--- src/rtl/adder_arbiter.sv ---
// Round-robin arbiter sharing one prefix adder between NREQ requesters, with a
// single result register held until its owner accepts it.

module prefix_adder #(
    parameter int NBIT = 32
) (
    input  logic [NBIT-1:0] a,
    input  logic [NBIT-1:0] b,
    output logic [NBIT-1:0] s,
    output logic            cout
);
    localparam int LV = (NBIT > 1) ? $clog2(NBIT) : 1;

    logic [NBIT-1:0] g;
    logic [NBIT-1:0] p;
    logic [NBIT-1:0] gn;
    logic [NBIT-1:0] pn;
    logic [NBIT:0]   c;

    // Kogge-Stone: after LV levels g[i] is the group generate of bits [i:0].
    always_comb begin
        g  = a & b;
        p  = a ^ b;
        gn = g;
        pn = p;
        for (int l = 0; l < LV; l++) begin
            gn = g;
            pn = p;
            for (int i = 0; i < NBIT; i++) begin
                if (i >= (1 << l)) begin
                    gn[i] = g[i] | (p[i] & g[i - (1 << l)]);
                    pn[i] = p[i] & p[i - (1 << l)];
                end
            end
            g = gn;
            p = pn;
        end
    end

    assign c    = {g, 1'b0};
    assign s    = (a ^ b) ^ c[NBIT-1:0];
    assign cout = c[NBIT];

endmodule

// state  | meaning
// S_EMPTY| result register free, any granted request loads it
// S_HELD | result held for res_id until rsp_ready[res_id]
module adder_arbiter #(
    parameter  int NBIT = 32,
    parameter  int NREQ = 4,
    localparam int IDW  = $clog2(NREQ)
) (
    input  logic                 clk,
    input  logic                 reset,
    input  logic [NREQ-1:0]      req_valid,
    output logic [NREQ-1:0]      req_ready,
    input  logic [NREQ*NBIT-1:0] req_a,
    input  logic [NREQ*NBIT-1:0] req_b,
    output logic [NREQ-1:0]      rsp_valid,
    input  logic [NREQ-1:0]      rsp_ready,
    output logic [NBIT-1:0]      rsp_s,
    output logic                 rsp_cout,
    output logic [IDW-1:0]       rsp_id,
    output logic                 busy
);
    typedef enum logic {
        S_EMPTY = 1'b0,
        S_HELD  = 1'b1
    } state_t;

    state_t          state;
    state_t          state_nxt;
    logic [IDW-1:0]  prio;
    logic [NBIT-1:0] res_s;
    logic            res_cout;
    logic [IDW-1:0]  res_id;

    logic            full;
    logic            drain;
    logic            space;
    logic            found;
    logic [IDW-1:0]  cand;
    logic            transfer;
    logic [NBIT-1:0] op_a;
    logic [NBIT-1:0] op_b;
    logic [NBIT-1:0] sum;
    logic            carry;
    int              idx;

    assign full  = (state == S_HELD);
    assign drain = full & rsp_ready[res_id];
    assign space = ~full | drain;

    // Search ascends from prio with wrap-around; first valid index wins.
    always_comb begin
        found = 1'b0;
        cand  = '0;
        idx   = 0;
        for (int off = 0; off < NREQ; off++) begin
            idx = int'(prio) + off;
            if (idx >= NREQ) begin
                idx = idx - NREQ;
            end
            if (!found && req_valid[idx]) begin
                found = 1'b1;
                cand  = IDW'(idx);
            end
        end
    end

    assign req_ready = (found && space && !reset) ? (NREQ'(1) << cand) : '0;
    assign transfer  = |(req_valid & req_ready);

    assign op_a = req_a[cand*NBIT +: NBIT];
    assign op_b = req_b[cand*NBIT +: NBIT];

    prefix_adder #(.NBIT(NBIT)) u_adder (
        .a    (op_a),
        .b    (op_b),
        .s    (sum),
        .cout (carry)
    );

    always_ff @(posedge clk) begin
        if (reset) begin
            state <= S_EMPTY;
        end else begin
            state <= state_nxt;
        end
    end

    always_comb begin
        state_nxt = state;
        if (transfer) begin
            state_nxt = S_HELD;
        end else if (drain) begin
            state_nxt = S_EMPTY;
        end
    end

    always_ff @(posedge clk) begin
        if (reset) begin
            prio     <= '0;
            res_s    <= '0;
            res_cout <= 1'b0;
            res_id   <= '0;
        end else if (transfer) begin
            res_s    <= sum;
            res_cout <= carry;
            res_id   <= cand;
            prio     <= (cand == IDW'(NREQ - 1)) ? '0 : cand + 1'b1;
        end
    end

    assign rsp_valid = full ? (NREQ'(1) << res_id) : '0;
    assign rsp_s     = res_s;
    assign rsp_cout  = res_cout;
    assign rsp_id    = res_id;
    assign busy      = full;

endmodule

--- config.mk ---
export PLATFORM = ihp-sg13g2
export DESIGN_NAME = adder_arbiter
export DESIGN_NICKNAME = d
export VERILOG_FILES = /design/src/rtl/adder_arbiter.sv
export SDC_FILE = /design/constraint.sdc
export NUM_CORES = 1
export LEC_CHECK = 0
export ABC_CLOCK_PERIOD_IN_PS = 3900
export BUFFER_PORTS_ARGS = -buffer_cell sg13g2_buf_4
export CORE_MARGIN = 30
export CORE_UTILIZATION = 30
export CTS_CLUSTER_SIZE = 6
export DETAILED_ROUTE_END_ITERATION = 10
export SLEW_MARGIN = 30
export SYNTH_ARGS = -nofsm -noshare
export SYNTH_HDL_FRONTEND = slang
export SYNTH_SLANG_ARGS = --single-unit
--- constraint.sdc ---
create_clock -name clk -period 3.9 [get_ports clk]
set_clock_uncertainty 0.15 [all_clocks]
set_input_delay 0.975 -clock clk [delete_from_list [all_inputs] [get_ports clk]]
set_output_delay 0.975 -clock clk [all_outputs]
set_load 0.005 [all_outputs]
--- ihp-sg13g2_excerpts/config.mk ---
# From ihp-sg13g2/config.mk (excerpt)
# A value set with ?= is a default, which the design's own settings replace.
export DONT_USE_CELLS += \
sg13g2_lgcp_1 \
sg13g2_sighold \
sg13g2_slgcp_1 \
sg13g2_dfrbp_2
export MIN_ROUTING_LAYER    ?= Metal2
export MAX_ROUTING_LAYER    ?= Metal5
--- ihp-sg13g2_excerpts/tech.lef ---
# From ihp-sg13g2/lef/sg13g2_tech.lef (excerpt)
LAYER Metal2
  TYPE ROUTING ;
  DIRECTION VERTICAL ;
  PITCH 0.48 ;
  WIDTH 0.20 ;
END Metal2
LAYER Metal3
  TYPE ROUTING ;
  DIRECTION HORIZONTAL ;
  PITCH 0.42 ;
  WIDTH 0.20 ;
END Metal3
LAYER Metal4
  TYPE ROUTING ;
  DIRECTION VERTICAL ;
  PITCH 0.48 ;
  WIDTH 0.20 ;
END Metal4
LAYER Metal5
  TYPE ROUTING ;
  DIRECTION HORIZONTAL ;
  PITCH 0.42 ;
  WIDTH 0.20 ;
END Metal5
# From ihp-sg13g2/lef/sg13g2_stdcell.lef (excerpt)
SITE CoreSite
  CLASS CORE ;
  SIZE 0.48 BY 3.78 ;
END CoreSite
--- ihp-sg13g2_excerpts/setRC.tcl ---
# From ihp-sg13g2/setRC.tcl (excerpt)
# kohm/um and pF/um, for estimates until the routed wires are extracted.
set_layer_rc -layer Metal2 -resistance 2.53519E-03 -capacitance 1.69121E-04
set_layer_rc -layer Metal3 -resistance 1.54329E-03 -capacitance 1.82832E-04
set_layer_rc -layer Metal4 -resistance 6.31424E-04 -capacitance 1.66454E-04
set_layer_rc -layer Metal5 -resistance 6.84051E-04 -capacitance 8.57431E-05
set_wire_rc -signal -resistance 2.07259E-03 -capacitance 1.73072E-04
set_wire_rc -clock -resistance 2.48603E-03 -capacitance 1.44812E-04
--- ihp-sg13g2_excerpts/cells.lib ---
/* Parts of the Liberty data used for synthesis and timing (excerpt, values as in the source). It
   holds, for a selection of cell families, the type with the most total area after synthesis (run
   1). Some cells of the worst setup path after synthesis (run 1) are included. Delay tables are
   given for some arcs of that path, cut to the rows and columns near its slews and loads. Of an
   arc's conditions, only those that set its delay on the path are kept. Everything else is left
   out. */
/* ihp-sg13g2/lib/sg13g2_stdcell_typ_1p20V_25C.lib */
library (sg13g2_stdcell_typ_1p20V_25C) {
  delay_model : table_lookup;
  capacitive_load_unit (1,pf);
  leakage_power_unit : "1pW";
  time_unit : "1ns";
  voltage_unit : "1V";
  input_threshold_pct_fall : 50;
  input_threshold_pct_rise : 50;
  nom_temperature : 25;
  nom_voltage : 1.2;
  output_threshold_pct_fall : 50;
  output_threshold_pct_rise : 50;
  slew_lower_threshold_pct_fall : 20;
  slew_lower_threshold_pct_rise : 20;
  slew_upper_threshold_pct_fall : 80;
  slew_upper_threshold_pct_rise : 80;
  operating_conditions (sg13g2_stdcell_typ_1p20V_25C) {
    process : 1;
    temperature : 25;
    voltage : 1.2;
  }
  lu_table_template (TIMING_DELAY_7x7ds1) {
    variable_1 : input_net_transition;
    variable_2 : total_output_net_capacitance;
  }
  cell (sg13g2_a221oi_1) {
    area : 14.5152;
    pin (Y) {
      direction : "output";
      function : "!((A1*A2)+(B1*B2)+C1)";
      max_capacitance : 0.3;
      timing () {
        related_pin : "B1";
        timing_sense : negative_unate;
        timing_type : combinational;
        when : "(A1 * !A2 * B2 * !C1)";
        cell_rise (TIMING_DELAY_7x7ds1) {
          index_1 ("0.0186, 0.0966");
          index_2 ("0.001, 0.0234");
          values ( \
            "0.0954356, 0.296232", \
            "0.122105, 0.32595" \
          );
        }
      }
    }
    pin (A1) {
      direction : "input";
      capacitance : 0.00296655;
    }
    pin (A2) {
      direction : "input";
      capacitance : 0.00300247;
    }
    pin (B1) {
      direction : "input";
      capacitance : 0.00292453;
    }
    pin (B2) {
      direction : "input";
      capacitance : 0.00302059;
    }
    pin (C1) {
      direction : "input";
      capacitance : 0.0028559;
    }
  }
  cell (sg13g2_buf_2) {
    area : 9.072;
    pin (X) {
      direction : "output";
      function : "A";
      max_capacitance : 0.6;
      timing () {
        related_pin : "A";
        timing_sense : positive_unate;
        timing_type : combinational;
        cell_fall (TIMING_DELAY_7x7ds1) {
          index_1 ("0.0186, 0.0966");
          index_2 ("0.001, 0.0468");
          values ( \
            "0.0610477, 0.122568", \
            "0.0973287, 0.160149" \
          );
        }
      }
    }
    pin (A) {
      direction : "input";
      capacitance : 0.00261926;
    }
  }
  cell (sg13g2_dfrbpq_1) {
    area : 48.9888;
    cell_leakage_power : 510.516;
    pin (Q) {
      direction : "output";
      function : "IQ";
      max_capacitance : 0.3;
    }
    pin (CLK) {
      direction : "input";
      capacitance : 0.00276968;
    }
    pin (D) {
      direction : "input";
      capacitance : 0.00141962;
    }
    pin (RESET_B) {
      direction : "input";
      capacitance : 0.00508666;
    }
    ff (IQ,IQN) {
      clear : "RESET_B'";
      clocked_on : "CLK";
      next_state : "D";
    }
  }
  cell (sg13g2_mux2_1) {
    area : 18.144;
    pin (X) {
      direction : "output";
      function : "(!S*A0)+(S*A1)";
      max_capacitance : 0.3;
      timing () {
        related_pin : "A0";
        timing_sense : positive_unate;
        timing_type : combinational;
        cell_fall (TIMING_DELAY_7x7ds1) {
          index_1 ("0.0186, 0.0966");
          index_2 ("0.001, 0.0234");
          values ( \
            "0.0971854, 0.171616", \
            "0.128783, 0.204304" \
          );
        }
      }
    }
    pin (A0) {
      direction : "input";
      capacitance : 0.00278055;
    }
    pin (A1) {
      direction : "input";
      capacitance : 0.00288461;
    }
    pin (S) {
      direction : "input";
      capacitance : 0.00505031;
    }
  }
  cell (sg13g2_mux4_1) {
    area : 38.1024;
    cell_leakage_power : 464.975;
    pin (X) {
      direction : "output";
      function : "(A0*(!S0*!S1))+(A1*(S0*!S1))+(A2*(!S0*S1))+(A3*(S0*S1))";
      max_capacitance : 0.3;
    }
    pin (A0) {
      direction : "input";
      capacitance : 0.0027824;
    }
    pin (A1) {
      direction : "input";
      capacitance : 0.00275974;
    }
    pin (A2) {
      direction : "input";
      capacitance : 0.00278105;
    }
    pin (A3) {
      direction : "input";
      capacitance : 0.00284281;
    }
    pin (S0) {
      direction : "input";
      capacitance : 0.00824878;
    }
    pin (S1) {
      direction : "input";
      capacitance : 0.00501805;
    }
  }
  cell (sg13g2_nand3_1) {
    area : 9.072;
    pin (Y) {
      direction : "output";
      function : "!(A*B*C)";
      max_capacitance : 0.3;
      timing () {
        related_pin : "C";
        timing_sense : negative_unate;
        timing_type : combinational;
        cell_fall (TIMING_DELAY_7x7ds1) {
          index_1 ("0.0186, 0.0966, 0.174");
          index_2 ("0.001, 0.0234, 0.039");
          values ( \
            "0.0571511, 0.192513, 0.285443", \
            "0.0828929, 0.223763, 0.317191", \
            "0.099889, 0.250183, 0.344842" \
          );
        }
      }
    }
    pin (A) {
      direction : "input";
      capacitance : 0.00287977;
    }
    pin (B) {
      direction : "input";
      capacitance : 0.00300949;
    }
    pin (C) {
      direction : "input";
      capacitance : 0.00297917;
    }
  }
  cell (sg13g2_nor3_1) {
    area : 9.072;
    pin (Y) {
      direction : "output";
      function : "!(A+B+C)";
      max_capacitance : 0.3;
      timing () {
        related_pin : "A";
        timing_sense : negative_unate;
        timing_type : combinational;
        cell_fall (TIMING_DELAY_7x7ds1) {
          index_1 ("0.0966, 0.174, 0.3294, 0.6408");
          index_2 ("0.001, 0.0234, 0.039");
          values ( \
            "0.0590057, 0.125673, 0.161481", \
            "0.0774816, 0.161785, 0.203353", \
            "0.102843, 0.216692, 0.26917", \
            "0.136892, 0.296937, 0.368279" \
          );
        }
      }
    }
    pin (A) {
      direction : "input";
      capacitance : 0.00301098;
    }
    pin (B) {
      direction : "input";
      capacitance : 0.00302226;
    }
    pin (C) {
      direction : "input";
      capacitance : 0.00289876;
    }
  }
  cell (sg13g2_xnor2_1) {
    area : 14.5152;
    cell_leakage_power : 194.767;
    pin (Y) {
      direction : "output";
      function : "!(A^B)";
      max_capacitance : 0.3;
    }
    pin (A) {
      direction : "input";
      capacitance : 0.00562179;
    }
    pin (B) {
      direction : "input";
      capacitance : 0.00508831;
    }
  }
}
== Word-level counts from Yosys, hierarchy flattened ==
Cells that the tools add are included.
Word-level totals
  word-level logic and storage cells: 432
  output and inout port bits: 44
  bits in registers: 38
  bits of input ports: 266
Operators by class
  $lt $le $gt $ge: 9
  add/subtract/negate cells: 8
  shift operators: 4
  reduce and logical (&&, ||, !) cells: 11
  equal/unequal tests: 1
  mux-type cells: 31
  bitwise logic cells: 363
Operators by type and width (count)
  128-bit by 8-bit variable part select with 32-bit output: 2
  1-bit bitwise AND: 228
  1-bit bitwise OR: 130
  32-bit by 4-bit less-than comparator with 1-bit output (second input constant): 4
  32-bit 2-to-1 mux: 4
  32-bit XOR: 2
  32-bit bitwise AND: 1
  1-bit 2-to-1 mux: 15
  3-bit by 3-bit subtractor with 4-bit output (second input constant): 3
  1-bit binary-select mux with 2-bit select: 5
  2-bit 2-to-1 mux: 5
  3-bit >= comparator (second input constant): 3
  4-bit 2-to-1 mux: 2
  1-bit by 2-bit << shifter with 4-bit output (first input constant): 2
  2-bit by 2-bit adder with 3-bit output (second input constant): 2
  1-bit logical AND: 5
  4-bit bitwise AND: 1
  1-bit zero test: 4
  4-bit OR reduction: 1
  2-bit by 3-bit subtractor with 4-bit output (second input constant): 1
  2-bit by 1-bit adder with 3-bit output (second input constant): 1
  2-bit by 3-bit >= comparator with 1-bit output (second input constant): 1
  2-bit by 3-bit less-than comparator with 1-bit output (second input constant): 1
  2-bit by 1-bit adder with 2-bit output (second input constant): 1
  other kinds (3): 3

== Longest topological paths before layout ==
Gate-level depths: netlist (run 1).
  depth in word-level cells: 27
  depth in mapped cells: 19
  mapped depth without buffers: 15

== Hierarchy ==
From an unflattened synthesis (run 1), not the netlist that was laid out.
Second synthesis, totals
  cell total of the unflattened synthesis: 519
  area, all modules: 9117.1 sq um
By module, submodules not included
  adder_arbiter: seq. area each 1861.6 sq um, cells each 246, instances 1, area each 6292.3 sq um
  prefix_adder: seq. area each 0.0 sq um, cells each 273, instances 1, area each 2824.8 sq um

== Worst setup path after synthesis (run 1) ==
Ideal clock, no wire load.
  kind: input port to flip-flop
  start point: input port req_valid[0]
  end point: register res_s[31], in the netlist rsp_s[31]
  slack: 0.392 ns
  path buffers: 4
  cell stages on the path: 18
  required time: 3.624 ns
  arrival: 3.232 ns
  setup time: 0.126 ns
  cell sequence: mux2_1 a221oi_1 buf_8 buf_16 buf_8 mux4_1 nor2_1 nand3_1 a221oi_1 nor3_1 a221oi_1 a221oi_1 buf_2 nor3_1 nor3_1 nor4_1 xnor2_1 o21ai_1
Between the ends
  word-level cells in the longest chain between the ends: 25
  elaborated cells between the ends (all ways): 123
  classes of those cells: shift (3); mux (21); bitwise (90); reduce/logical (9)
Ends and longest elaborated chain
  start, declared: RTL line 56  | input logic [NREQ-1:0] req_valid,
  1-bit binary-select mux with 2-bit select: RTL line 105  | if (!found && req_valid[idx]) begin
  1-bit 2-to-1 mux (not written as such) (2 in series): RTL line 105
  1-bit 2-to-1 mux: RTL line 105
  1-bit zero test: RTL line 105
  1-bit logical AND: RTL line 105
  1-bit 2-to-1 mux: RTL line 105
  1-bit zero test: RTL line 105
  1-bit logical AND: RTL line 105
  [... 8 more ...]
  1-bit bitwise AND or 1-bit bitwise OR (tied branches): RTL line 31  | gn[i] = g[i] | (p[i] & g[i - (1 << l)]);
  1-bit bitwise OR or 1-bit bitwise AND (tied branches): RTL line 31
  1-bit bitwise AND or 1-bit bitwise OR (tied branches): RTL line 31
  1-bit bitwise OR or 1-bit bitwise AND (tied branches): RTL line 31
  1-bit bitwise AND or 1-bit bitwise OR (tied branches): RTL line 31
  1-bit bitwise OR or 1-bit bitwise AND (tied branches): RTL line 31
  1-bit bitwise OR: RTL line 31
  32-bit XOR: RTL line 41  | assign s = (a ^ b) ^ c[NBIT-1:0];
  end signal, assigned: RTL line 149  | res_s <= sum;
  end, declared: RTL line 75  | logic [NBIT-1:0] res_s;
Parallel ways exist; a longest one is shown, timed or not. The select of a mux whose other input is x is not followed.
A chain may end at the register's enable or synchronous reset.

== Worst setup path after layout (run 1) ==
Same ends and word-level chain as after synthesis.

== Cells and area after synthesis (run 1), for the excerpt's cell types ==
Instances and area
  mux4_1: count 65, total area 2476.7 sq um
  dfrbpq_1: count 38, total area 1861.6 sq um
  xnor2_1: count 51, total area 740.3 sq um
  a221oi_1: count 12, total area 174.2 sq um
  nor3_1: count 12, total area 108.9 sq um
  buf_2: count 6, total area 54.4 sq um
  mux2_1: count 2, total area 36.3 sq um
  nand3_1: count 4, total area 36.3 sq um
  other types (23): count 290, total area 2797.6 sq um
  total: count 480, total area 8286.2 sq um

== Worst setup path after synthesis (run 1), arc by arc ==
Ideal clock, no wire load.
Launch
  kind: input port to flip-flop
  input arrival: 0.9750 ns
Arc by arc
  mux2_1: timing arc A0 to X, edges fall to fall, input slew 0.0000 ns, load capacitance 0.0029 pF, arc delay 0.0960 ns, output arrival 1.0710 ns
  a221oi_1: timing arc B1 to Y, edges fall to rise, input slew 0.0346 ns, load capacitance 0.0087 pF, arc delay 0.1702 ns, output arrival 1.2413 ns
  buf_8: timing arc A to X, edges rise to rise, input slew 0.1774 ns, load capacitance 0.0544 pF, arc delay 0.1409 ns, output arrival 1.3821 ns
  buf_16: timing arc A to X, edges rise to rise, input slew 0.0466 ns, load capacitance 0.0972 pF, arc delay 0.0886 ns, output arrival 1.4708 ns
  buf_8: timing arc A to X, edges rise to rise, input slew 0.0389 ns, load capacitance 0.0983 pF, arc delay 0.1040 ns, output arrival 1.5747 ns
  mux4_1: timing arc S0 to X, edges rise to fall, input slew 0.0620 ns, load capacitance 0.0169 pF, arc delay 0.2743 ns, output arrival 1.8491 ns
  nor2_1: timing arc A to Y, edges fall to rise, input slew 0.0810 ns, load capacitance 0.0031 pF, arc delay 0.0737 ns, output arrival 1.9228 ns
  nand3_1: timing arc C to Y, edges rise to fall, input slew 0.0560 ns, load capacitance 0.0029 pF, arc delay 0.0814 ns, output arrival 2.0042 ns
  a221oi_1: timing arc B1 to Y, edges fall to rise, input slew 0.0541 ns, load capacitance 0.0090 pF, arc delay 0.1801 ns, output arrival 2.1843 ns
  nor3_1: timing arc B to Y, edges rise to fall, input slew 0.1816 ns, load capacitance 0.0030 pF, arc delay 0.0802 ns, output arrival 2.2645 ns
  a221oi_1: timing arc B2 to Y, edges fall to rise, input slew 0.0520 ns, load capacitance 0.0029 pF, arc delay 0.1368 ns, output arrival 2.4014 ns
  a221oi_1: timing arc B1 to Y, edges rise to fall, input slew 0.1076 ns, load capacitance 0.0026 pF, arc delay 0.0877 ns, output arrival 2.4890 ns
  buf_2: timing arc A to X, edges fall to fall, input slew 0.0687 ns, load capacitance 0.0210 pF, arc delay 0.1116 ns, output arrival 2.6006 ns
  nor3_1: timing arc B to Y, edges fall to rise, input slew 0.0458 ns, load capacitance 0.0119 pF, arc delay 0.1772 ns, output arrival 2.7778 ns
  nor3_1: timing arc A to Y, edges rise to fall, input slew 0.1890 ns, load capacitance 0.0030 pF, arc delay 0.0878 ns, output arrival 2.8655 ns
  nor4_1: timing arc B to Y, edges fall to rise, input slew 0.0569 ns, load capacitance 0.0056 pF, arc delay 0.1789 ns, output arrival 3.0444 ns
  xnor2_1: timing arc A to Y, edges rise to rise, input slew 0.1584 ns, load capacitance 0.0035 pF, arc delay 0.1287 ns, output arrival 3.1731 ns
  o21ai_1: timing arc A2 to Y, edges rise to fall, input slew 0.0762 ns, load capacitance 0.0014 pF, arc delay 0.0584 ns, output arrival 3.2315 ns
End of the path
  arrival: 3.2315 ns
  required time: 3.6237 ns
  slack: 0.3922 ns

==> results.txt, run 1 <==
----------------------------------------------------
[Outcome]
  Status ... completed

[Routing]
  Post-Route WL ... 29.5 mm
  Routed length on Metal3 ... 13.5 mm
  Mean number of vias per cell ... 5.43
  Violation count after the first detailed-route iteration ... 170
  Final routed wire length divided by cell count ... 32.5 um
  Routed length on Metal2 ... 15.7 mm
  Post-route DRC violation count ... 0
  Total via count in the routed design ... 4,924
  Post-route ant nets ... 0
  Metal4 wire length ... 357 um
  Pre-antenna DRT Iters ... 4

[Power]
  Total power of the final layout ... 0.00241 W
  Worst voltage drop across the vdd grid ... 2.37 mV
  Lkg Pwr ... 933 nW
  Power density normalized to cell area ... 174 nW/um2

[Global route]
  Total global routing track utilization ... 7.51%
  Number of global-route vias before repair ... 5,510
  Remaining Overflow, GRT ... 0
  Maximum number of pins on one net before global-route repair ... 9
  Wire length of the first global-routing pass ... 42.1 mm
  Antenna violations before repair ... 0

[Yosys]
  Largest area contributor in the netlist ... sg13g2_mux4_1
  Basic-gate share of the synthesized area counting and, or, nand and nor cells ... 17.5%
  Post-synthesis compound-gate area fraction ... 12.9%
  Count of warnings emitted by yosys ... 1
  Synthesized cell area ... 8290 um2
  Multiplexer fraction of the synthesized cell area ... 30.3%
  Area share of the largest cell type after synthesis ... 29.9%
  Mean instance size in the synthesized netlist ... 17.3 um2
  Post-synthesis share of cell area spent on xor and xnor gates ... 11.0%
  Top post-synthesis cells by area ... sg13g2_mux4_1, sg13g2_dfrbpq_1, sg13g2_xnor2_1
  Primary FF master, synth ... sg13g2_dfrbpq_1
  Number of library cell types mapped by synthesis ... 31
  Sequential cell area fraction in the yosys report ... 22.5%
  Number of instances in the synthesized netlist ... 480
  Combinational family with the most area after synthesis ... multiplexers
  Post-synthesis register bit count ... 38

[Worst setup path]
  Worst setup startpoint ... req_valid[0]
  List of cells traversed by the critical path ... buf_4 -> mux2_1 -> a221oi_1 -> buf_8 -> buf_1 -> buf_8 -> mux4_1 -> xnor2_1 -> or4_1 -> nand3b_1 -> nor3_2 -> a221oi_1 -> a221oi_1 -> buf_2 -> o21ai_1 -> buf_2 -> nor3_1 -> nor4_2 -> xnor2_1 -> o21ai_1
  Crit path capture type ... flip-flop
  Data arrival time of the worst path ... 3.59 ns
  Endpoint of the lowest-slack register-to-register path ... rsp_s[31]$_SDFFE_PP0P_
  Worst-path cell with the longest stage delay ... sg13g2_mux4_1
  CP peak stage delay ... 0.29 ns
  Setup Crit Path Kind ... in -> reg
  Data required, critical path ... 3.78 ns
  Critical Path Stages ... 20
  Maximum fanout count along the critical path ... 7
  Crit start category ... primary input
  Largest delay contributor family on the critical path ... simple AND/OR/NAND/NOR gates
  FF-to-FF path depth ... 19
  Beginning of the worst register-to-register path ... prio[1]$_SDFFE_PP0P_
  Critical path endpoint ... rsp_s[31]$_SDFFE_PP0P_
  Slack of the worst reg-to-reg path ... 0.79 ns
  Number of buffers and inverters on the critical path ... 6
  Most prevalent standard cell on the critical path ... sg13g2_a221oi_1

[Layout]
  Multi-input gate area ... 5980 um2
  Share of layout cells above drive strength 1 ... 38.4%
  Sequential Area ... 1860 um2
  Final antenna diode count ... 0
  Number of fillers in the final layout ... 1,555
  Area growth from synthesis to layout ... 67.4%
  Final layout net count ... 1,173

[Worst hold path]
  Class of the most critical hold timing path ... reg -> reg

[STA]
  Final cycle utilization of the critical path ... 95.0%
  Worst Tran Pin Value ... 0.325 ns
  Max-fanout violation count ... 0
  Remaining max-slew budget at the tightest pin ... 87.0%
  Hold Vio Cnt, Final ... 0
  Fmax ... 270 MHz
  Final sum of negative setup slack ... 0 ns
  Slew Limit Fails ... 0
  Clock period minus final worst setup slack ... 3.71 ns
  Final Setup Violations ... 0

[Floorplan]
  Effective utilization at floorplan ... 30.8%
  Die outline width ... 226 um
  Placeable core area ... 26,900 um2
  Number of standard-cell rows in the floorplan ... 43
  Well-Tap Cells ... 0
  Vertical extent of the die ... 226 um
  Total die area ... 51,200 um2
  Top-level port count ... 310

[Clock tree]
  Skew-Pair Late Insertion Delay ... 0.17 ns
  Clock-pin slew reported for the worst setup and hold paths after clock tree synthesis ... 0.03 ns
  Clock root buffer ... sg13g2_buf_8
  Clock sinks ... 38
  Hold bufs inserted after CTS ... 0
  Max H-tree Level ... 3
  Clock Tree Buf Depth ... 2
  TritonCTS clock tree ... done
  Number of CTS-inserted buffers ... 9

[Placement]
  Placed wire-length estimate after detailed placement ... 26.8 mm
  Port buffer count ... 309
  GP Congestion ... 0.613

[Flow run]
  Max-capacitance violation count ... 0

----------------------------------------------------
==> worst reg2reg max path, stage by stage (launching register included) <==
cell,delay [ns]
sg13g2_dfrbpq_1,0.21
sg13g2_mux2_1,0.18
sg13g2_a221oi_1,0.20
sg13g2_buf_8,0.14
sg13g2_buf_1,0.10
sg13g2_buf_8,0.11
sg13g2_mux4_1,0.29
sg13g2_xnor2_1,0.13
sg13g2_or4_1,0.25
sg13g2_nand3b_1,0.15
sg13g2_nor3_2,0.12
sg13g2_a221oi_1,0.09
sg13g2_a221oi_1,0.14
sg13g2_buf_2,0.13
sg13g2_o21ai_1,0.09
sg13g2_buf_2,0.09
sg13g2_nor3_1,0.13
sg13g2_nor4_2,0.08
sg13g2_xnor2_1,0.10
sg13g2_o21ai_1,0.09
==> state kept, by name, indices dropped and copies added, names as in the netlist <==
| register | count |
|---|---|
| rsp_cout | 1 |
| rsp_id | 2 |
| prio | 2 |
| rsp_s | 32 |
| busy | 1 |
==> layer usage <==
layer | GRT usage [%] | up-vias | share of wire (%)
Metal1 | - | 2717 | -
Metal2 | 18.2 | 2162 | 53
Metal3 | 12.4 | 45 | 46
Metal4 | 0 | 0 | 1.2
Metal5 | 0 | - | 0
==> placed cells by master, fill, tap and decap left out, drive strengths merged <==
master / count
nor3: 12
dfrbpq: 38
a22oi: 5
mux4: 65
tiehi: 38
nor4: 4
nand2: 25
xor2: 12
nand2b: 8
buf: 418
nor2b: 7
nand3: 4
mux2: 2
xnor2: 51
or4: 1
o21ai: 54
nand3b: 33
or2: 7
inv: 22
and2: 13
and3: 3
a21oi: 26
nor2: 38
a21o: 9
a221oi: 12
==> where the power goes <==
group          switching, W  total, W  internal, W
Clock              0.000107  0.000279     0.000171
Sequential        0.0000563  0.000790     0.000733
Combinational      0.000563   0.00134     0.000780
==> cell type report <==
class / instances / area share (%)
clock buffers: 9 / 1.53
multi-input cells: 391 / 43.1
repair buffers: 409 / 39.1
clock inverters: 2 / 0.0785
flip-flops and latches: 38 / 13.4
tie cells: 38 / 1.99
inverters: 20 / 0.785
==> through the flow <==
stage | hold WS, ns | std cells | worst slack [ns] | utilization [%] | instance area [um2]
2_1_floorplan | 0.132 | 517 | 0.392 | - | 8550
3_3_place_gp | 0.139 | 887 | -0.00863 | 50.2 | 13500
3_5_place_dp | 0.141 | 887 | -0.0821 | 50.2 | 13500
4_1_cts | 0.151 | 898 | 0.0870 | 51.1 | 13700
5_1_grt | 0.165 | 907 | -0.0124 | 51.5 | 13900
6_report | 0.149 | 907 | 0.194 | 51.5 | 13900
==> Yosys cell counts (2+ instances only) <==
cell,number
sg13g2_a21o_1,9
sg13g2_a21oi_1,26
sg13g2_a221oi_1,12
sg13g2_a22oi_1,5
sg13g2_and2_1,13
sg13g2_and3_1,3
sg13g2_buf_1,16
sg13g2_buf_2,6
sg13g2_buf_4,2
sg13g2_buf_8,5
sg13g2_dfrbpq_1,38
sg13g2_inv_1,20
sg13g2_mux2_1,2
sg13g2_mux4_1,65
sg13g2_nand2_1,25
sg13g2_nand2b_1,8
sg13g2_nand3_1,4
sg13g2_nand3b_1,33
sg13g2_nor2_1,38
sg13g2_nor2b_1,6
sg13g2_nor3_1,12
sg13g2_nor4_1,3
sg13g2_o21ai_1,54
sg13g2_or2_1,7
sg13g2_xnor2_1,51
sg13g2_xor2_1,12
==> what timing repair did <==
| item | in CTS | in global routing |
|---|---|---|
| endpoints found under the setup margin | 0 | 1 |
| resized for setup | 0 | 5 |
| hold endpoints to repair | 0 | 0 |
| setup buffers | 0 | 9 |
==> cells by family (layout without fill, tap and decap cells) <==
group	Yosys count	count (layout)
and+or+nand+nor	155	155
AOI/OAI and AO/OA	106	106
muxes	67	67
xor gates and xnor gates	63	63
buffers and inverters	50	440
DFF	38	38
other	1	38
==> worst min path at each step <==
stage | start | to | slack [ns] | cells after the start
floorplan | rsp_s[9]$_SDFFE_PP0P_ | rsp_s[9]$_SDFFE_PP0P_ | 0.13 | 2
global placement | rsp_s[26]$_SDFFE_PP0P_ | rsp_s[26]$_SDFFE_PP0P_ | 0.14 | 2
detailed placement | rsp_s[0]$_SDFFE_PP0P_ | rsp_s[0]$_SDFFE_PP0P_ | 0.14 | 2
CTS | rsp_s[7]$_SDFFE_PP0P_ | rsp_s[7]$_SDFFE_PP0P_ | 0.15 | 2
global route | rsp_s[22]$_SDFFE_PP0P_ | rsp_s[22]$_SDFFE_PP0P_ | 0.17 | 2
finish | rsp_s[29]$_SDFFE_PP0P_ | rsp_s[29]$_SDFFE_PP0P_ | 0.15 | 2
Power figures use the tool's default switching activity.
==> run 2: changes to the inputs <==
- CORE_UTILIZATION: 30 -> 48
- PLACE_DENSITY: unset -> 0.84
==> results.txt, run 2 (synthesized netlist as in run 1, its figures left out) <==
----------------------------------------------------
[Outcome]
  Status ... completed

[Routing]
  Mean number of vias per cell ... 5.92
  Post-Route WL ... 31.8 mm
  Post-route DRC violation count ... 0
  Final routed wire length divided by cell count ... 35.8 um
  Violation count after the first detailed-route iteration ... 317
  Post-route ant nets ... 0
  Pre-antenna DRT Iters ... 4
  Total via count in the routed design ... 5,267

[Placement]
  GP Congestion ... 0.638
  Placement Cell Area ... 13,400 um2
  Port buffer count ... 309
  Placed wire-length estimate after detailed placement ... 28.8 mm

[STA]
  Hold Vio Cnt, Final ... 0
  Fmax ... 267 MHz
  Worst Tran Pin Value ... 0.285 ns
  Remaining max-slew budget at the tightest pin ... 88.6%
  Final cycle utilization of the critical path ... 96.1%
  Final Setup Violations ... 0
  Final hold slack ... 0.152 ns
  Clock period minus final worst setup slack ... 3.75 ns
  Slew Limit Fails ... 0
  Max-fanout violation count ... 0

[Layout]
  Share of layout cells above drive strength 1 ... 38.4%
  Number of flip-flops in the largest register ... 32
  Most common library cell in the layout ignoring fill and taps ... sg13g2_buf_4
  Design area ... 13,600 um2
  Commonest cells after routing, fill and taps aside ... sg13g2_buf_4, sg13g2_mux4_1, sg13g2_buf_1, sg13g2_o21ai_1, sg13g2_xnor2_1
  Area growth from synthesis to layout ... 63.8%
  Number of fillers in the final layout ... 683
  Final layout net count ... 1,155
  Final antenna diode count ... 0

[Global route]
  Remaining Overflow, GRT ... 0
  Wire length of the first global-routing pass ... 45.1 mm
  Total global routing track utilization ... 11.4%
  Number of global-route vias before repair ... 5,584
  Maximum number of pins on one net before global-route repair ... 9
  Antenna violations before repair ... 0

[Power]
  Net switching power figure ... 0.000736 W
  Power density normalized to cell area ... 170 nW/um2
  Internal power consumption ... 0.00158 W
  Fraction of power spent switching nets ... 31.8%
  Clock share of power ... 7.9%
  Worst voltage drop across the vdd grid ... 2.22 mV
  Relative contribution of combinational cells to total power ... 58.1%
  Lkg Pwr ... 336 nW
  Portion of total power attributed to sequential cells ... 34.1%

[Clock tree]
  Number of CTS-inserted buffers ... 9
  Clock Tree Buf Depth ... 2
  Clock-pin slew reported for the worst setup and hold paths after clock tree synthesis ... 0.05 ns
  TritonCTS clock tree ... done
  Max H-tree Level ... 3
  Clock sinks ... 38
  Skew-Pair Late Insertion Delay ... 0.23 ns
  Clock root buffer ... sg13g2_buf_4
  Hold bufs inserted after CTS ... 0

[Worst setup path]
  Crit start category ... primary input
  Data required, critical path ... 2.77 ns
  Crit path capture type ... primary output
  Maximum fanout count along the critical path ... 6
  Data arrival time of the worst path ... 2.62 ns
  Setup Crit Path Kind ... in -> out

[Floorplan]
  Top-level port count ... 310
  Total die area ... 36,600 um2
  Die outline width ... 191 um
  Well-Tap Cells ... 0
  Vertical extent of the die ... 191 um
  Number of standard-cell rows in the floorplan ... 34
  Effective utilization at floorplan ... 49.2%
  Placeable core area ... 16,800 um2

[Flow run]
  Max-capacitance violation count ... 0

[Worst hold path]
  Class of the most critical hold timing path ... reg -> reg

----------------------------------------------------
run 2: worst paths after layout:
check                              from                     end  slack (ns)  cells past startpoint
setup reg to reg   prio[1]$_SDFFE_PP0P_  rsp_s[30]$_SDFFE_PP0P_        0.71                     21
hold reg to reg   rsp_s[2]$_SDFFE_PP0P_   rsp_s[2]$_SDFFE_PP0P_        0.15                      2
setup / recovery           req_valid[2]            req_ready[0]        0.15                     10
hold / removal    rsp_s[2]$_SDFFE_PP0P_   rsp_s[2]$_SDFFE_PP0P_        0.15                      2
run 2: cell type report:
type                            instances  area [um2]  share of cell area, %
Clock buffer                            9         131                  0.963
Clock inverter                          2        10.9                 0.0802
Inverter                               20         109                  0.802
Multi-Input combinational cell        391        5980                   44.1
Sequential cell                        38        1860                   13.7
Tie cell                               38         276                   2.03
Timing Repair Buffer                  391        5210                   38.4
run 2: critical path: stages:
cell and delay [ns]:
sg13g2_buf_4 0.06, sg13g2_mux2_1 0.11, sg13g2_a221oi_1 0.14, sg13g2_buf_4 0.16, sg13g2_buf_1 0.25, sg13g2_buf_2 0.23, sg13g2_buf_1 0.21, sg13g2_buf_1 0.29
sg13g2_nor3_1 0.09, sg13g2_buf_4 0.09
run 2: per-stage QoR:
step           setup slack, ns  TNS, ns  power [W]  std cells  util [%]
3_3_place_gp            0.0598        0    0.00206        875      79.3
2_1_floorplan            0.392        0    0.00156        517         -
6_report                 0.153        0    0.00231        889      80.6
4_1_cts                 0.0458        0    0.00230        886      80.2
5_1_grt                -0.0227  -0.0227    0.00245        889      80.6
3_5_place_dp            -0.169   -0.356    0.00212        875      79.3
run 2: timing repair:
| action | CTS | global route |
|---|---|---|
| setup buffers | 0 | 3 |
| setup endpoints to repair | 0 | 4 |
| resized for setup | 0 | 9 |
run 2: power groups by stage:
stage | combinational (W) | clock [W] | sequential (W)
finish | 0.00134 | 0.000182 | 0.000788
global placement | 0.00128 | 0 | 0.000788
detailed placement | 0.00132 | 0 | 0.000794
floorplan | 0.000780 | 0 | 0.000782
CTS | 0.00133 | 0.000186 | 0.000788
global route | 0.00145 | 0.000201 | 0.000797
run 2: layer usage:
metal / vias up / track usage, % / wire length, um
Metal5: - / 0 / 0
Metal4: 0 / 0.558 / 1030
Metal3: 104 / 16.3 / 12800
Metal2: 2483 / 30.2 / 18100
Metal1: 2680 / - / -
==> run 3: changes to the inputs <==
- ABC_CLOCK_PERIOD_IN_PS: 3900 -> 4300
- SLEW_MARGIN: 30 -> 40
- clock period: 3.9 -> 4.3 ns (I/O delays scaled with it)
==> results.txt, run 3 (synthesized netlist as in run 1, its figures left out) <==
----------------------------------------------------
[Routing]
  Mean number of vias per cell ... 6.03
  Post-route ant nets ... 0
  Post-Route WL ... 31.1 mm
  Violation count after the first detailed-route iteration ... 374
  Pre-antenna DRT Iters ... 4
  Total via count in the routed design ... 5,142
  Post-route DRC violation count ... 0
  Final routed wire length divided by cell count ... 36.5 um

[Worst setup path]
  Maximum fanout count along the critical path ... 8
  FF-to-FF path depth ... 16
  Crit path capture type ... primary output
  Worst-path cell with the longest stage delay ... sg13g2_buf_1
  List of cells traversed by the critical path ... buf_4 -> mux2_1 -> a221oi_1 -> buf_2 -> buf_2 -> buf_1 -> buf_1 -> buf_1 -> nor3_1 -> buf_4
  Data arrival time of the worst path ... 2.86 ns
  Data required, critical path ... 3.07 ns
  Most prevalent standard cell on the critical path ... sg13g2_buf_1
  Crit start category ... primary input
  Setup Crit Path Kind ... in -> out
  CP peak stage delay ... 0.35 ns

[STA]
  Remaining max-slew budget at the tightest pin ... 86.1%
  Hold Vio Cnt, Final ... 0
  Final Setup Violations ... 0
  Worst Tran Pin Value ... 0.348 ns
  Fmax ... 245 MHz
  Final hold slack ... 0.155 ns
  Final cycle utilization of the critical path ... 95.1%
  Clock period minus final worst setup slack ... 4.09 ns
  Setup repair after global routing missed its margin ... false
  Slew Limit Fails ... 0
  Max-fanout violation count ... 0
  Final sum of negative setup slack ... 0 ns

[Placement]
  Placed wire-length estimate after detailed placement ... 28.3 mm
  Port buffer count ... 309
  DP Cell Count ... 842
  GP Congestion ... 0.635

[Global route]
  Antenna violations before repair ... 0
  Maximum number of pins on one net before global-route repair ... 9
  Number of global-route vias before repair ... 5,491
  Wire length of the first global-routing pass ... 44.1 mm
  Total global routing track utilization ... 11.1%
  Remaining Overflow, GRT ... 0

[Clock tree]
  Hold bufs inserted after CTS ... 0
  Max H-tree Level ... 3
  Number of CTS-inserted buffers ... 9
  TritonCTS clock tree ... done
  Skew-Pair Late Insertion Delay ... 0.22 ns
  Clock root buffer ... sg13g2_buf_4
  Post-cts gate resize count ... 0
  Clock Tree Buf Depth ... 2
  Clock sinks ... 38
  Setup bufs post-CTS ... 0
  Clock-pin slew reported for the worst setup and hold paths after clock tree synthesis ... 0.04 ns

[Layout]
  Commonest cells after routing, fill and taps aside ... sg13g2_buf_4, sg13g2_mux4_1, sg13g2_o21ai_1, sg13g2_xnor2_1
  Fin cells ... 853
  Share of layout cells above drive strength 1 ... 38.7%
  Most common library cell in the layout ignoring fill and taps ... sg13g2_buf_4
  Number of flip-flops in the largest register ... 32
  Post-layout utilization of the core ... 78.4%
  Final layout net count ... 1,119
  Final antenna diode count ... 0
  Area growth from synthesis to layout ... 59.3%

[Power]
  Worst voltage drop across the vdd grid ... 2.16 mV
  Fraction of power spent switching nets ... 31.6%
  Portion of total power attributed to sequential cells ... 35.0%
  Net switching power figure ... 0.000646 W
  Power density normalized to cell area ... 155 nW/um2
  Internal power consumption ... 0.00139 W
  Clock share of power ... 7.9%
  Lkg Pwr ... 354 nW
  Relative contribution of combinational cells to total power ... 57.1%

[Floorplan]
  Effective utilization at floorplan ... 49.2%
  Well-Tap Cells ... 0
  Placeable core area ... 16,800 um2
  Number of standard-cell rows in the floorplan ... 34
  Top-level port count ... 310
  Die outline width ... 191 um
  Vertical extent of the die ... 191 um
  Total die area ... 36,600 um2

[Worst hold path]
  Worst Hold Path Cells ... 2
  Class of the most critical hold timing path ... reg -> reg

[Outcome]
  Status ... completed

[Flow run]
  Max-capacitance violation count ... 0

----------------------------------------------------
## run 3: changes by cell type in the layout (fill, tap and decap cells not counted), sizes merged
cell,change
buf,-36
## run 3: final cells by class
cell class / count / area (um2)
multi-input combinational: 391 / 5950
timing repair buffer: 355 / 4870
fill: 707 / 3640
sequential: 38 / 1860
tie: 38 / 276
clock buffer: 9 / 131
inverter: 20 / 109
clock inverter: 2 / 10.9
## run 3: per-layer routing
metal / GRT usage (%) / vias to the layer above / routed length [um]
Metal1: - / 2606 / -
Metal2: 29.7 / 2399 / 17600
Metal3: 15.9 / 137 / 12600
Metal4: 0.364 / 0 / 921
Metal5: 0 / - / 0
## run 3: stage by stage
| stage | area [um2] | power (W) | setup slack [ns] |
|---|---|---|---|
| 2_1_floorplan | 8550 | 0.00142 | 0.609 |
| 3_3_place_gp | 13100 | 0.00185 | 0.221 |
| 3_5_place_dp | 13100 | 0.00188 | 0.121 |
| 4_1_cts | 13200 | 0.00205 | 0.170 |
| 5_1_grt | 13200 | 0.00216 | 0.0712 |
| 6_report | 13200 | 0.00204 | 0.211 |
## run 3: power by group through the flow
stage	clock (W)	combinational, W	sequential, W
detailed placement	0	0.00116	0.000721
floorplan	0	0.000707	0.000709
CTS	0.000165	0.00117	0.000716
global route	0.000177	0.00126	0.000725
global placement	0	0.00113	0.000716
finish	0.000161	0.00117	0.000715
## run 3: critical path, delay by kind of cell
family	cells	cell delay, ns
AND/OR/NAND/NOR	1	0.10
buffers and inverters	7	1.45
multiplexers	1	0.11
AO/OA/AOI/OAI	1	0.13
## run 3: final timing paths
kind	from	end	slack, ns
setup reg to reg	prio[1]$_SDFFE_PP0P_	rsp_s[31]$_SDFFE_PP0P_	0.94
hold / removal	rsp_s[2]$_SDFFE_PP0P_	rsp_s[2]$_SDFFE_PP0P_	0.15
hold reg to reg	rsp_s[2]$_SDFFE_PP0P_	rsp_s[2]$_SDFFE_PP0P_	0.15
setup / recovery	req_valid[2]	req_ready[2]	0.21
